<file path="config.mk">
export PLATFORM = ihp-sg13g2
export DESIGN_NAME = arb_rr_4x1_stage
export DESIGN_NICKNAME = d
export VERILOG_FILES = /design/src/rtl/arb_rr_4x1_stage_pkg.sv /design/src/rtl/arb_rr4_gnt.sv /design/src/rtl/mux_nbit_4x1.sv /design/src/rtl/arb_rr_4x1_stage.sv
export SDC_FILE = /design/constraint.sdc
export NUM_CORES = 1
export LEC_CHECK = 0
export BUFFER_PORTS_ARGS = -buffer_cell sg13g2_buf_4
export CAP_MARGIN = 15
export CORE_ASPECT_RATIO = 1.75
export CORE_MARGIN = 35
export CORE_UTILIZATION = 42
export CTS_CLUSTER_DIAMETER = 200
export CTS_CLUSTER_SIZE = 6
export DETAILED_ROUTE_END_ITERATION = 10
export MAX_ROUTING_LAYER = Metal4
export PLACE_DENSITY = 0.9
export RECOVER_POWER = 25
export SLEW_MARGIN = 25
export SYNTH_ARGS = -nofsm -noshare
export SYNTH_HDL_FRONTEND = slang
export SYNTH_SLANG_ARGS = --single-unit
</file>
<file path="constraint.sdc">
create_clock -name clk -period 0.85 [get_ports clk]
set_input_delay 0.085 -clock clk [delete_from_list [all_inputs] [get_ports clk]]
set_output_delay 0.085 -clock clk [all_outputs]
set_load 0.05 [all_outputs]
</file>
<file path="src/rtl/arb_rr_4x1_stage_pkg.sv">
`default_nettype none
// ============================================================================
// Module      : arb_rr_4x1_stage_pkg
// Description : Shared constants and types for the 4-source arbiter stage.
// Revision    : 1.0 - initial release
// ============================================================================
package arb_rr_4x1_stage_pkg;

    localparam int ARB_NSRC  = 4;
    localparam int ARB_IDX_W = 2;

    // Source index: grant index, output source tag and round-robin pointer.
    typedef logic [ARB_IDX_W-1:0] arb_idx_t;

    // Next index after idx, wrapping 3 -> 0.
    function automatic arb_idx_t arb_idx_inc(input arb_idx_t idx);
        return idx + arb_idx_t'(1);
    endfunction

endpackage
`default_nettype wire

</file>
<file path="src/rtl/arb_rr4_gnt.sv">
`default_nettype none
// ============================================================================
// Module      : arb_rr4_gnt
// Description : Four-way grant selection. With en=1 the scan starts at
//               rr_ptr and wraps 3->0; with en=0 source 0 has the highest
//               priority. next_ptr is the slot after the winner.
// Revision    : 1.0 - initial release
// ============================================================================
module arb_rr4_gnt
    import arb_rr_4x1_stage_pkg::*;
(
    input  logic [ARB_NSRC-1:0] in_valid,
    input  arb_idx_t            rr_ptr,
    input  logic                en,
    output arb_idx_t            gnt_idx,
    output logic                any_req,
    output arb_idx_t            next_ptr
);

    arb_idx_t w_base;

    assign w_base = en ? rr_ptr : '0;

    // First requesting source found scanning upward from the base, with wrap.
    always_comb begin
        logic     w_found;
        arb_idx_t w_cand;
        gnt_idx = '0;
        w_found = 1'b0;
        w_cand  = '0;
        for (int k = 0; k < ARB_NSRC; k++) begin
            w_cand = w_base + arb_idx_t'(k);
            if (!w_found && in_valid[w_cand]) begin
                gnt_idx = w_cand;
                w_found = 1'b1;
            end
        end
    end

    assign any_req  = |in_valid;
    assign next_ptr = arb_idx_inc(gnt_idx);

endmodule
`default_nettype wire

</file>
<file path="src/rtl/mux_nbit_4x1.sv">
`default_nettype none
// ============================================================================
// Module      : mux_nbit_4x1
// Description : N-bit wide 4:1 combinational multiplexer.
// Revision    : 1.0 - initial release
// ============================================================================
module mux_nbit_4x1 #(
    parameter int N = 32
) (
    input  logic [N-1:0] a0,
    input  logic [N-1:0] a1,
    input  logic [N-1:0] a2,
    input  logic [N-1:0] a3,
    input  logic [1:0]   sel,
    output logic [N-1:0] y
);

    // Route the selected source to the output.
    always_comb begin
        y = a0;
        case (sel)
            2'd0:    y = a0;
            2'd1:    y = a1;
            2'd2:    y = a2;
            default: y = a3;
        endcase
    end

endmodule
`default_nettype wire

</file>
<file path="src/rtl/arb_rr_4x1_stage.sv">
`default_nettype none
// ============================================================================
// Module      : arb_rr_4x1_stage
// Description : Four-source valid/ready arbiter followed by a single output
//               register stage. Compile-time option ARB_RR_EN selects
//               round-robin arbitration; without it source 0 has fixed
//               highest priority.
// Revision    : 1.0 - initial release
// ============================================================================
module arb_rr_4x1_stage
    import arb_rr_4x1_stage_pkg::*;
#(
    parameter int N = 32
) (
    input  logic                clk,
    input  logic                rst,
    input  logic [ARB_NSRC-1:0] in_valid,
    input  logic [N-1:0]        in_data0,
    input  logic [N-1:0]        in_data1,
    input  logic [N-1:0]        in_data2,
    input  logic [N-1:0]        in_data3,
    output logic [ARB_NSRC-1:0] in_ready,
    output logic                out_valid,
    output logic [N-1:0]        out_data,
    output arb_idx_t            out_src,
    input  logic                out_ready
);

    arb_idx_t     w_gnt_idx;
    arb_idx_t     w_next_ptr;
    arb_idx_t     w_rr_ptr;
    logic         w_any_req;
    logic         w_load;
    logic         w_take;
    logic         w_rr_en;
    logic [N-1:0] w_mux_y;

    logic         r_out_valid;
    logic [N-1:0] r_out_data;
    arb_idx_t     r_out_src;

`ifdef ARB_RR_EN
    arb_idx_t     r_rr_ptr;

    assign w_rr_en  = 1'b1;
    assign w_rr_ptr = r_rr_ptr;

    // Pointer moves past the winner only when a grant is actually consumed.
    always_ff @(posedge clk) begin
        if (rst) begin
            r_rr_ptr <= '0;
        end else if (w_take) begin
            r_rr_ptr <= w_next_ptr;
        end
    end
`else
    logic w_unused_next_ptr;

    assign w_rr_en           = 1'b0;
    assign w_rr_ptr          = '0;
    assign w_unused_next_ptr = ^w_next_ptr;
`endif

    arb_rr4_gnt u_gnt (
        .in_valid (in_valid),
        .rr_ptr   (w_rr_ptr),
        .en       (w_rr_en),
        .gnt_idx  (w_gnt_idx),
        .any_req  (w_any_req),
        .next_ptr (w_next_ptr)
    );

    mux_nbit_4x1 #(
        .N (N)
    ) u_mux (
        .a0  (in_data0),
        .a1  (in_data1),
        .a2  (in_data2),
        .a3  (in_data3),
        .sel (w_gnt_idx),
        .y   (w_mux_y)
    );

    // Register may load when empty or when its word leaves this cycle.
    assign w_load = ~r_out_valid | out_ready;
    assign w_take = w_load & w_any_req;

    // One-hot accept to the winner; suppressed while in reset.
    always_comb begin
        in_ready = '0;
        if (w_take && !rst) begin
            in_ready[w_gnt_idx] = 1'b1;
        end
    end

    // Output stage: capture on transfer, go empty on drain, hold on stall.
    always_ff @(posedge clk) begin
        if (rst) begin
            r_out_valid <= 1'b0;
            r_out_data  <= '0;
            r_out_src   <= '0;
        end else if (w_take) begin
            r_out_valid <= 1'b1;
            r_out_data  <= w_mux_y;
            r_out_src   <= w_gnt_idx;
        end else if (w_load) begin
            r_out_valid <= 1'b0;
        end
    end

    assign out_valid = r_out_valid;
    assign out_data  = r_out_data;
    assign out_src   = r_out_src;

endmodule
`default_nettype wire

</file>
# Word level (Yosys, flattened, before mapping)
# Index checks and enable logic that the tools add are counted.
word_totals:
  register_bits: 35
  inputBits: 135
  out_inout_bits: 39
classes:
  n_lt_le_gt_ge: 2
  eq_ne: 2
  mux: 12
  bitwise: 3
  reduce_logical: 12
ops:
  columns: ["operator", "n"]
  rows:
  - ["$pmux W32 S3", 1]
  - ["$mux W1", 7]
  - ["$logic_and A1 B1 Y1", 5]
  - ["$logic_not A1 Y1", 4]
  - ["$mux W2", 2]
  - ["$mux W4", 1]
  - ["$reduce_or A4 Y1", 1]
  - ["$lt A2 B3 Y1 const B", 1]
  - ["$demux W1 S2", 1]
  - ["$eq A2 B1 Y1 const B", 1]
  - ["$eq A2 B2 Y1 const B", 1]
  - ["$ge A2 B1 Y1 const B", 1]
  - ["$logic_not A2 Y1", 1]
  - ["$reduce_bool A2 Y1", 1]
  - ["$and A1 B1 Y1", 1]
  - ["$not A1 Y1", 1]
  - ["$or A1 B1 Y1", 1]

# Logic depth before layout (Yosys ltp)
# Gate-level depths: netlist of the first run.
depth:
  word_depth: 15
  depth_mapped: 7
  mapped_depth_nobuf: 4

# By module
# A second synthesis of the first run with hierarchy kept.
unflattened:
  cells_unflattened: 253
  hier_area_um2: 5316.2
by_module_without_submodules:
  columns: ["module", "n_inst", "cells_per_inst", "area_per_inst_um2"]
  rows:
  - ["arb_rr_4x1_stage", 1, 162, 3309.5]
  - ["mux_nbit_4x1", 1, 40, 1453.3]
  - ["arb_rr4_gnt", 1, 51, 553.4]

# Worst setup path after synthesis of the first run
# OpenSTA, ideal clock, no wires.
synth_timing:
  path_type: "input to output"
  startpoint: "input port in_valid[0]"
  endpoint: "output port in_ready[1]"
  arrival_time_ps: 1132
  required_time_ps: 765
  setup_slack_ps: -367
  cell_stages: 4
  cell_sequence: "buf_2 > buf_2 > buf_1 > nor4_1"
synth_between:
  elab_chain_cells: 15
synth_rtl:
  columns: ["item", "line", "source"]
  rows:
  - ["start: declaration", "arb_rr_4x1_stage.sv:17", "input logic [ARB_NSRC-1:0] in_valid,"]
  - ["$mux W1", "arb_rr4_gnt.sv:33", "if (!w_found && in_valid[w_cand]) begin"]
  - ["$logic_not A1 Y1", "arb_rr4_gnt.sv:33", null]
  - ["$logic_and A1 B1 Y1", "arb_rr4_gnt.sv:33", null]
  - ["$mux W1", "arb_rr4_gnt.sv:33", null]
  - ["$logic_not A1 Y1", "arb_rr4_gnt.sv:33", null]
  - ["$logic_and A1 B1 Y1", "arb_rr4_gnt.sv:33", null]
  - ["$mux W1", "arb_rr4_gnt.sv:33", null]
  - ["$logic_not A1 Y1", "arb_rr4_gnt.sv:33", null]
  - ["$logic_and A1 B1 Y1", "arb_rr4_gnt.sv:33", null]
  - ["$mux W2", "arb_rr4_gnt.sv:33", null]
  - ["$lt A2 B3 Y1 (implied by the code) / $ge A2 B1 Y1 (equally long branches)", "arb_rr_4x1_stage.sv:92", "in_ready[w_gnt_idx] = 1'b1;"]
  - ["$logic_and A1 B1 Y1 (implied by the code)", "arb_rr_4x1_stage.sv:92", null]
  - ["$mux W1 (implied by the code)", "arb_rr_4x1_stage.sv:92", null]
  - ["$demux W1 S2", "arb_rr_4x1_stage.sv:92", null]
  - ["$mux W4 *", "arb_rr_4x1_stage.sv:91", "if (w_take && !rst) begin"]
  - ["end: declaration", "arb_rr_4x1_stage.sv:22", "output logic [ARB_NSRC-1:0] in_ready,"]
# Every way passes the cells marked *; elsewhere a longest branch is shown, timed or not.

# Worst setup path in the final report of the first run
layout_timing:
  startpoint: "register r_out_valid (netlist: out_valid)"
  endpoint: "output port in_ready[3]"
layout_between:
  elab_chain_cells: 5
layout_rtl:
  columns: ["item", "line", "source"]
  rows:
  - ["start: declaration", "arb_rr_4x1_stage.sv:38", "logic r_out_valid;"]
  - ["start signal: assignment", "arb_rr_4x1_stage.sv:99", "r_out_valid <= 1'b0;"]
  - ["start signal: assignment", "arb_rr_4x1_stage.sv:103", "r_out_valid <= 1'b1;"]
  - ["start signal: assignment", "arb_rr_4x1_stage.sv:107", "r_out_valid <= 1'b0;"]
  - ["$not A1 Y1", "arb_rr_4x1_stage.sv:85", "assign w_load = ~r_out_valid | out_ready;"]
  - ["$or A1 B1 Y1", "arb_rr_4x1_stage.sv:85", null]
  - ["$and A1 B1 Y1", "arb_rr_4x1_stage.sv:86", "assign w_take = w_load & w_any_req;"]
  - ["$logic_and A1 B1 Y1", "arb_rr_4x1_stage.sv:91", null]
  - ["$mux W4", "arb_rr_4x1_stage.sv:91", null]
# No other way between the ends.

==> out/metrics.csv, run 1 <==
metric,value,unit
status,finished with violations,
violations,setup timing,
yosysWarnings,1,
ys_top_cells_by_count,"97 x a21oi_1, 66 x o21ai_1, 35 x dfrbpq_1, 35 x inv_1, 32 x a221oi_1",
finalCoreUtilization,77.98,%
syn_area_per_cell,13.57,um2
grt_pass1_wl,29.51,mm
drv_cap,0,
pre_cts_ws,-0.1332,ns
yosys.area.top_type,dfrbpq_1,
ant_nets,0,
n_fill_cell,459,
synth_seq_cells,35,
synthDistinctLibCells,23,
total_leakage_power,240.9,nW
final_max_slew_viol_count,0,
cts_root_buf,buf_4,
track_usage,12.09,%
numCtsBuffers,9,
vdd_drop_max,8237,uV
place.port_buffers,173,
worst_slack,-0.1753,ns
start_util,43.92,%
num_antenna_cells,0,
tritoncts,done,
clk_pin_slew_worst_paths,0.04,ns
initialDrtViolationCount,513,
slew_headroom,89.74,%
coreArea,0.01097,mm2
period_share,120.6,%
grt_overflow,0,
io_pins,174,
drtPass1Iterations,5,
avgViaCountPerCell,6.161,
drv_fanout,0,
drive_above_1_share,37.38,%
synth_area_leaders,"dfrbpq_1 36%, a21oi_1 18%, o21ai_1 12%, a221oi_1 9.6%, nand3b_1 8.2%",
worstPathMaxFanout,2,
dieArea,0.03196,mm2
cts_max_level,3,
postPlaceCellArea,0.008266,mm2
drcViolationCount,0,
stdcell_area,0.008557,mm2
rows,36,
antenna_found_initial,0,
nets,764,
rsz0062_at_grt,true,
synth_top_area_share,35.58,%
tightestPinTransition,0.2574,ns
clock_latency,0.23,ns
ys_seq_area_share,35.58,%
fin_skew,0.004314,ns
nWellTaps,0,
grt_pass1_vias,3644,
totalWireLength,21.34,mm
timing.setup.critical_path_class,flop to primary output,
routedWlPerCell,33.66,um
dieWidth,151.0,um
dp_hpwl,18.69,mm
tns,-4.100,ns
dr_total_vias,3906,
syn_area,0.004819,mm2
yosysMostFrequentCell,a21oi_1,
setup.worst_path.start_class,flop,
crit_path_end_kind,primary output,
hold_viol_final,0,
power.density,566.0,mW/mm2
min_period,1.025,ns
die_h,211.7,um
finalSetupViolCount,37,
hold_class,input port to flop,
clk_path_buf_depth,2,
fmax,0.9753,GHz
routabilityCongestion,0.7587,
worstPathRequired,0.76,ns
area_growth,77.56,%
crit_arrival,0.94,ns
grt_max_degree,9,
clkSinkCount,35,
synthCells,355,
ys.flop_type,dfrbpq_1,
[per-layer routing]
layer / up-vias / part of all wire (%) / wire length [um] / track usage [%]
Metal3: 270 / 37 / 7900 / 11.34
Metal2: 1778 / 54 / 11580 / 23.79
Metal1: 1858 / - / - / -
Metal5: - / 0 / 0 / -
Metal4: 0 / 8.7 / 1861 / 1.298
[through the flow]
stage | std cells | hold WS, ns | total power, mW
after floorplan | 389 | 0.1377 | 3.159
after global placement | 613 | 0.2385 | 3.927
after detailed placement | 613 | 0.2486 | 3.974
after CTS | 632 | 0.002096 | 4.855
after global routing | 634 | 0.09135 | 5.039
final | 634 | 0.1071 | 4.843
[path summary, 6_finish.rpt]
kind | slack, ns | cells after the start | startpoint | to
hold / removal | 0.11 | 3 | in_data3[6] | out_data[6]
setup reg to reg | -0.16 | 8 | out_valid | out_src[0]
hold reg to reg | 0.33 | 2 | out_src[0] | out_src[0]
setup / recovery | -0.18 | 5 | out_valid | in_ready[3]
[critical path: stages (launching register included)]
cell	delay (ns)
dfrbpq_2	0.19
nor2b_2	0.09
a21oi_2	0.08
buf_2	0.10
and3_2	0.16
buf_8	0.09
[state kept, by name, indices dropped and copies added, names as in the netlist]
name and flops:
out_src 2, out_valid 1, out_data 32
[layout make-up]
class	instances	area (um2)	share of cell area [%]
Tie cell	35	254.0	2.969
Timing Repair Buffer	268	3651	42.66
Multi-Input combinational cell	245	2573	30.07
Clock inverter	5	27.22	0.3181
Inverter	35	190.5	2.226
Clock buffer	11	145.2	1.696
Sequential cell	35	1716	20.06
[power breakdown]
part,total (mW),switching [mW],internal [mW]
sequential,2.45,0.0567,2.39
clock,0.858,0.426,0.432
combinational,1.54,0.788,0.748
total,4.84,1.27,3.57
[placed cells by master, fill, tap and decap left out]
master	count
a21oi_1	95
a21oi_2	3
a221oi_1	32
and3_1	1
and3_2	1
and4_1	1
buf_1	52
buf_2	23
buf_4	175
buf_8	27
dfrbpq_1	34
dfrbpq_2	1
dlygate4sd3_1	2
inv_1	40
nand2_1	1
nand2_2	1
nand2b_1	2
nand2b_2	1
nand3b_1	31
nor2_1	3
nor2_2	1
nor2b_2	1
nor3_2	2
nor4_1	1
nor4_2	1
o21ai_1	66
or2_1	1
tiehi	35
[cells by family (layout without fill, tap and decap cells)]
family / count (synthesis) / in the layout / synth area share, %
other cells: 1 / 35 / 0.1506
compound gates: 196 / 196 / 40.62
simple gates: 49 / 49 / 12.01
flops: 35 / 35 / 35.58
buf+inv: 74 / 319 / 11.63
[what timing repair did]
item                       4_1_cts  5_1_grt
hold endpoints to repair         1        1
hold buffers                     1        1
setup endpoints to repair       23       37
pin swaps                        1        2
gates resized for setup          7        9
setup buffers                    2        1
(Power assumes the default switching activity.)
==> run 2, diff against run 1 <==
CORE_MARGIN = 24   (was 35)
==> run 2 against run 1 <==
The flow still finishes with violations (setup timing). Fmax decreased by 2.1%. Critical path depth increased by 2. Global-route usage is 3.3 points higher. Flip-flop and latch count is the same. Largest power group unchanged. Critical path type is now flop to flop. Clock-buffer cell count unchanged. Sequential share of layout area down 1.0 points. Cell area rose by 5.2%. Wire length down 4.0%.
==> out/metrics.csv, run 2 (same netlist as run 1, synthesis figures left out) <==
metric,value,unit
grt_max_degree,9,
drv_fanout,0,
dp_hpwl,16.71,mm
whs_path_depth,3,
totalWireLength,20.50,mm
dieArea,0.02447,mm2
violations,setup timing,
final_max_slew_viol_count,0,
start_util,43.92,%
rsz0062_at_grt,true,
ant_nets,0,
fmax,0.9544,GHz
vdd_drop_max,4977,uV
power.density,553.6,mW/mm2
grt_overflow,0,
hold_class,input port to flop,
wl_metal2,11.81,mm
grt_pass1_wl,29.24,mm
num_antenna_cells,0,
clock_latency,0.23,ns
cts_max_level,3,
largest_register_ffs,32,
initialDrtViolationCount,514,
routedWlPerCell,31.39,um
ff2ff_setup_slack,-0.20,ns
crit_arrival,1.15,ns
metal3_length,6.743,mm
drive_above_1_share,38.28,%
routabilityCongestion,0.7126,
die_h,189.7,um
dieWidth,129.0,um
track_usage,15.42,%
tns,-5.077,ns
nWellTaps,0,
setup.worst_path.start_class,flop,
total_leakage_power,231.2,nW
r2r-start,out_valid,
mostFrequentLayoutCells,"178 x buf_4, 93 x a21oi_1, 66 x o21ai_1, 62 x buf_1, 39 x inv_1",
fin_skew,0.008758,ns
reg2reg_to,out_data[20],
clk_pin_slew_worst_paths,0.05,ns
slew_headroom,90.07,%
clk_path_buf_depth,2,
numCtsBuffers,9,
io_pins,174,
routed.top_layer,Metal4,
drv_cap,0,
drtPass1Iterations,4,
mostFrequentLayoutCell,buf_4,
clkSinkCount,35,
drcViolationCount,0,
hold_end,out_data[6],
status,finished with violations,
avgViaCountPerCell,6.207,
hold_viol_final,0,
grt_pass1_vias,3753,
timing.setup.critical_path_class,flop to flop,
tritoncts,done,
worstPathMaxFanout,8,
place.port_buffers,173,
worstPathRequired,0.95,ns
nets,783,
area_growth,86.86,%
rows,36,
worst-r2r-cell-count,7,
hp-start,in_data3[6],
crit_path_end_kind,flop,
coreArea,0.01097,mm2
finalCoreUtilization,82.06,%
tightestPinTransition,0.2489,ns
cts_root_buf,buf_4,
period_share,123.3,%
worst_slack,-0.1978,ns
min_period,1.048,ns
antenna_found_initial,0,
finalSetupViolCount,38,
dr_total_vias,4053,
routed-wl-metal4,1.938,mm
[run 2: changes by cell type in the layout (fill, tap and decap cells not counted), moves of 2 or more]
cell     previous run  this run
a21oi_1            95        93
a21oi_2             3         5
buf_1              52        62
buf_16              0         5
buf_2              23        19
buf_4             175       178
buf_8              27        33
[run 2: final cells by class]
class	count	area (um2)
Timing Repair Buffer	287	4082
Multi-Input combinational cell	245	2584
Fill cell	404	1969
Sequential cell	35	1716
Tie cell	35	254.0
Inverter	35	196.0
Clock buffer	11	145.2
Clock inverter	5	27.22
[run 2: worst max-delay path by stage]
| stage | from | to | slack, ns | depth (start not counted) |
|---|---|---|---|---|
| floorplan | in_valid[0] | in_ready[1] | -0.08 | 4 |
| global placement | in_valid[2] | out_data[26] | -0.07 | 7 |
| detailed placement | in_valid[0] | out_data[4] | -0.26 | 8 |
| CTS | out_valid | in_ready[3] | -0.19 | 5 |
| global route | out_valid | out_data[20] | -0.26 | 7 |
| finish | out_valid | out_data[20] | -0.20 | 7 |
[run 2: worst max-delay path, stage by stage, from the launching register on]
cell and delay, ns:
dfrbpq_2 0.19, nor2b_2 0.15, a21oi_2 0.07, buf_2 0.11, buf_16 0.10, buf_16 0.08
o21ai_1 0.14, a21oi_1 0.08
[run 2: per-stage QoR]
stage	instance area, um2	setup WS (ns)	instances	power, mW	hold slack, ns
2_1_floorplan	5186	-0.08478	389	3.159	0.1377
3_3_place_gp	8461	-0.07365	625	3.950	0.2429
3_5_place_dp	8475	-0.2580	627	4.001	0.2449
4_1_cts	8925	-0.1903	646	4.940	0.005324
5_1_grt	9005	-0.2566	653	5.179	0.09598
6_report	9005	-0.1978	653	4.985	0.1064
[run 2: repair_timing]
item                                    CTS  global route
pin swaps                                 2             2
endpoints found under the setup margin   29            37
resized for setup                        27            11
endpoints found under the hold margin     0             2
setup buffers                             3             6
hold buffers                              0             1
[run 2: power breakdown]
| part | internal [mW] | switching (mW) | total [mW] |
|---|---|---|---|
| Clock | 0.433 | 0.441 | 0.874 |
| Combinational | 0.839 | 0.822 | 1.66 |
| Sequential | 2.39 | 0.0586 | 2.45 |
[run 2: routing by layer]
metal	vias up	global-route usage (%)
Metal5	-	-
Metal2	1878	33.27
Metal3	270	12.45
Metal4	0	1.245
Metal1	1905	-
==> run 3, diff against run 2 <==
PLACE_DENSITY = 0.78   (was 0.9)
==> run 3 against run 2 <==
The flow still finishes with violations (setup timing). Wire length shrank 7.6%. Sequential power barely moved. Critical path depth is the same. Power shrank 3.3%. Via count is 5.3% lower. Global-route usage fell by 1.2 points. Cell count down 2.3%.
==> out/metrics.csv, run 3 (same netlist as run 1, synthesis figures left out) <==
metric,value,unit
rsz0062_at_grt,true,
cp_cell_sequence,"nor2b_2, a21oi_2, buf_2, buf_4, buf_1, o21ai_1, a21oi_1",
start_util,43.92,%
vdd_drop_max,8120,uV
totalWireLength,18.94,mm
dieArea,0.02447,mm2
routabilityCongestion,0.6987,
timing.hold.ws,0.1100,ns
fin_skew,0.004280,ns
num_antenna_cells,0,
drcViolationCount,0,
critPathSlowestCell,dfrbpq_2,
ant_nets,0,
timing.setup.critical_path_class,flop to flop,
mostFrequentLayoutCells,"180 x buf_4, 96 x a21oi_1, 66 x o21ai_1, 56 x buf_1, 39 x inv_1",
crit_path_end_kind,flop,
stdcell_area,0.008584,mm2
metal3_length,6.692,mm
area_growth,78.13,%
finalCoreUtilization,78.22,%
hold_class,input port to flop,
grt_pass1_wl,26.84,mm
numCtsBuffers,9,
mostFrequentLayoutCell,buf_4,
worstPathMaxFanout,7,
timing.critical_path.from,out_valid,
clkSinkCount,35,
drive_above_1_share,37.30,%
fmax,0.9950,GHz
slew_headroom,90.70,%
avgViaCountPerCell,6.017,
total_leakage_power,228.5,nW
io_pins,174,
nWellTaps,0,
clk_pin_slew_worst_paths,0.04,ns
die_h,189.7,um
r2r-start,out_valid,
cts_root_buf,buf_4,
routedWlPerCell,29.68,um
worst_slack,-0.1550,ns
final_max_slew_viol_count,0,
largest_register_ffs,32,
coreArea,0.01097,mm2
drv_cap,0,
dp_hpwl,16.27,mm
hold_end,out_data[8],
antenna_found_initial,0,
grt_max_degree,9,
drv_fanout,0,
worstPathRequired,0.95,ns
grt_overflow,0,
tightestPinTransition,0.2332,ns
whs_path_depth,3,
place.port_buffers,173,
worst-r2r-cell-count,7,
finalSetupViolCount,37,
postPlaceCellArea,0.008292,mm2
status,finished with violations,
stdcell_count,638,
worst_path_largest_cell_delay,0.19,ns
nets,768,
placed_cells,614,
power.density,561.5,mW/mm2
wl_metal2,10.86,mm
min_period,1.005,ns
ff2ff_setup_slack,-0.16,ns
cts_max_level,3,
crit_arrival,1.11,ns
hp-start,in_data3[8],
dieWidth,129.0,um
reg2reg_to,out_data[1],
track_usage,14.22,%
dr_total_vias,3839,
clock_latency,0.23,ns
drtPass1Iterations,5,
routed-wl-metal4,1.390,mm
violations,setup timing,
hold_viol_final,0,
grt_pass1_vias,3576,
setup.worst_path.start_class,flop,
initialDrtViolationCount,356,
clk_path_buf_depth,2,
rows,36,
period_share,118.2,%
tritoncts,done,
-- run 3: changes by cell type in the layout (fill, tap and decap cells not counted) --
| cell | delta |
|---|---|
| buf_4 | +2 |
| buf_16 | -5 |
| buf_8 | -8 |
| nand2_2 | -1 |
| buf_2 | +2 |
| buf_1 | -6 |
| nand2_1 | +1 |
| a21oi_2 | -3 |
| a21oi_1 | +3 |
| nor4_1 | -1 |
| nor4_2 | +1 |
-- run 3: how the worst max path moves through the flow --
stage / slack (ns) / cells after the start / end
3_3_place_gp: -0.06 / 7 / out_data[21]
5_1_grt: -0.23 / 5 / in_ready[3]
3_5_place_dp: -0.09 / 8 / out_data[1]
2_1_floorplan: -0.08 / 4 / in_ready[1]
6_report: -0.16 / 7 / out_data[1]
4_1_cts: -0.17 / 5 / in_ready[3]
-- run 3: metal layers --
metal,part of all wire [%],GRT usage [%],vias to the layer above
Metal4,7.3,0.5390,0
Metal1,-,-,1865
Metal2,57,29.91,1763
Metal3,35,12.62,211
Metal5,0,-,-
-- run 3: cell type report --
cell class                 count  area, um2
sequential                    35       1716
timing repair buffer         272       3671
clock inverter                 5      27.22
clock buffer                  11      145.2
multi-input combinational    245       2575
inverter                      35      196.0
fill                         511       2390
tie                           35      254.0
-- run 3: power by group --
part / internal, mW / total, mW / switching, mW
registers: 2.39 / 2.45 / 0.0572
clock network: 0.432 / 0.862 / 0.430
logic: 0.742 / 1.51 / 0.766
total: 3.57 / 4.82 / 1.25
-- run 3: repair_timing --
item / CTS / global route
hold endpoints to repair: 2 / 0
setup buffers: 5 / 2
resized for setup: 10 / 8
pin swaps: 1 / 3
hold buffers: 1 / 0
endpoints found under the setup margin: 30 / 38
-- run 3: metrics by stage --
stage	power, mW	setup TNS (ns)	worst slack [ns]
finish	4.820	-3.468	-0.1550
detailed placement	3.956	-1.640	-0.09354
global route	5.022	-5.802	-0.2305
CTS	4.843	-3.287	-0.1686
floorplan	3.159	-1.760	-0.08478
global placement	3.923	-0.9221	-0.06270
-- run 3: worst max-delay path: cells and delay by family, from the launching register on --
family / cells / cell delay [ns]
buf+inv: 3 / 0.35
compound gates: 3 / 0.24
flops: 1 / 0.19
simple gates: 1 / 0.10
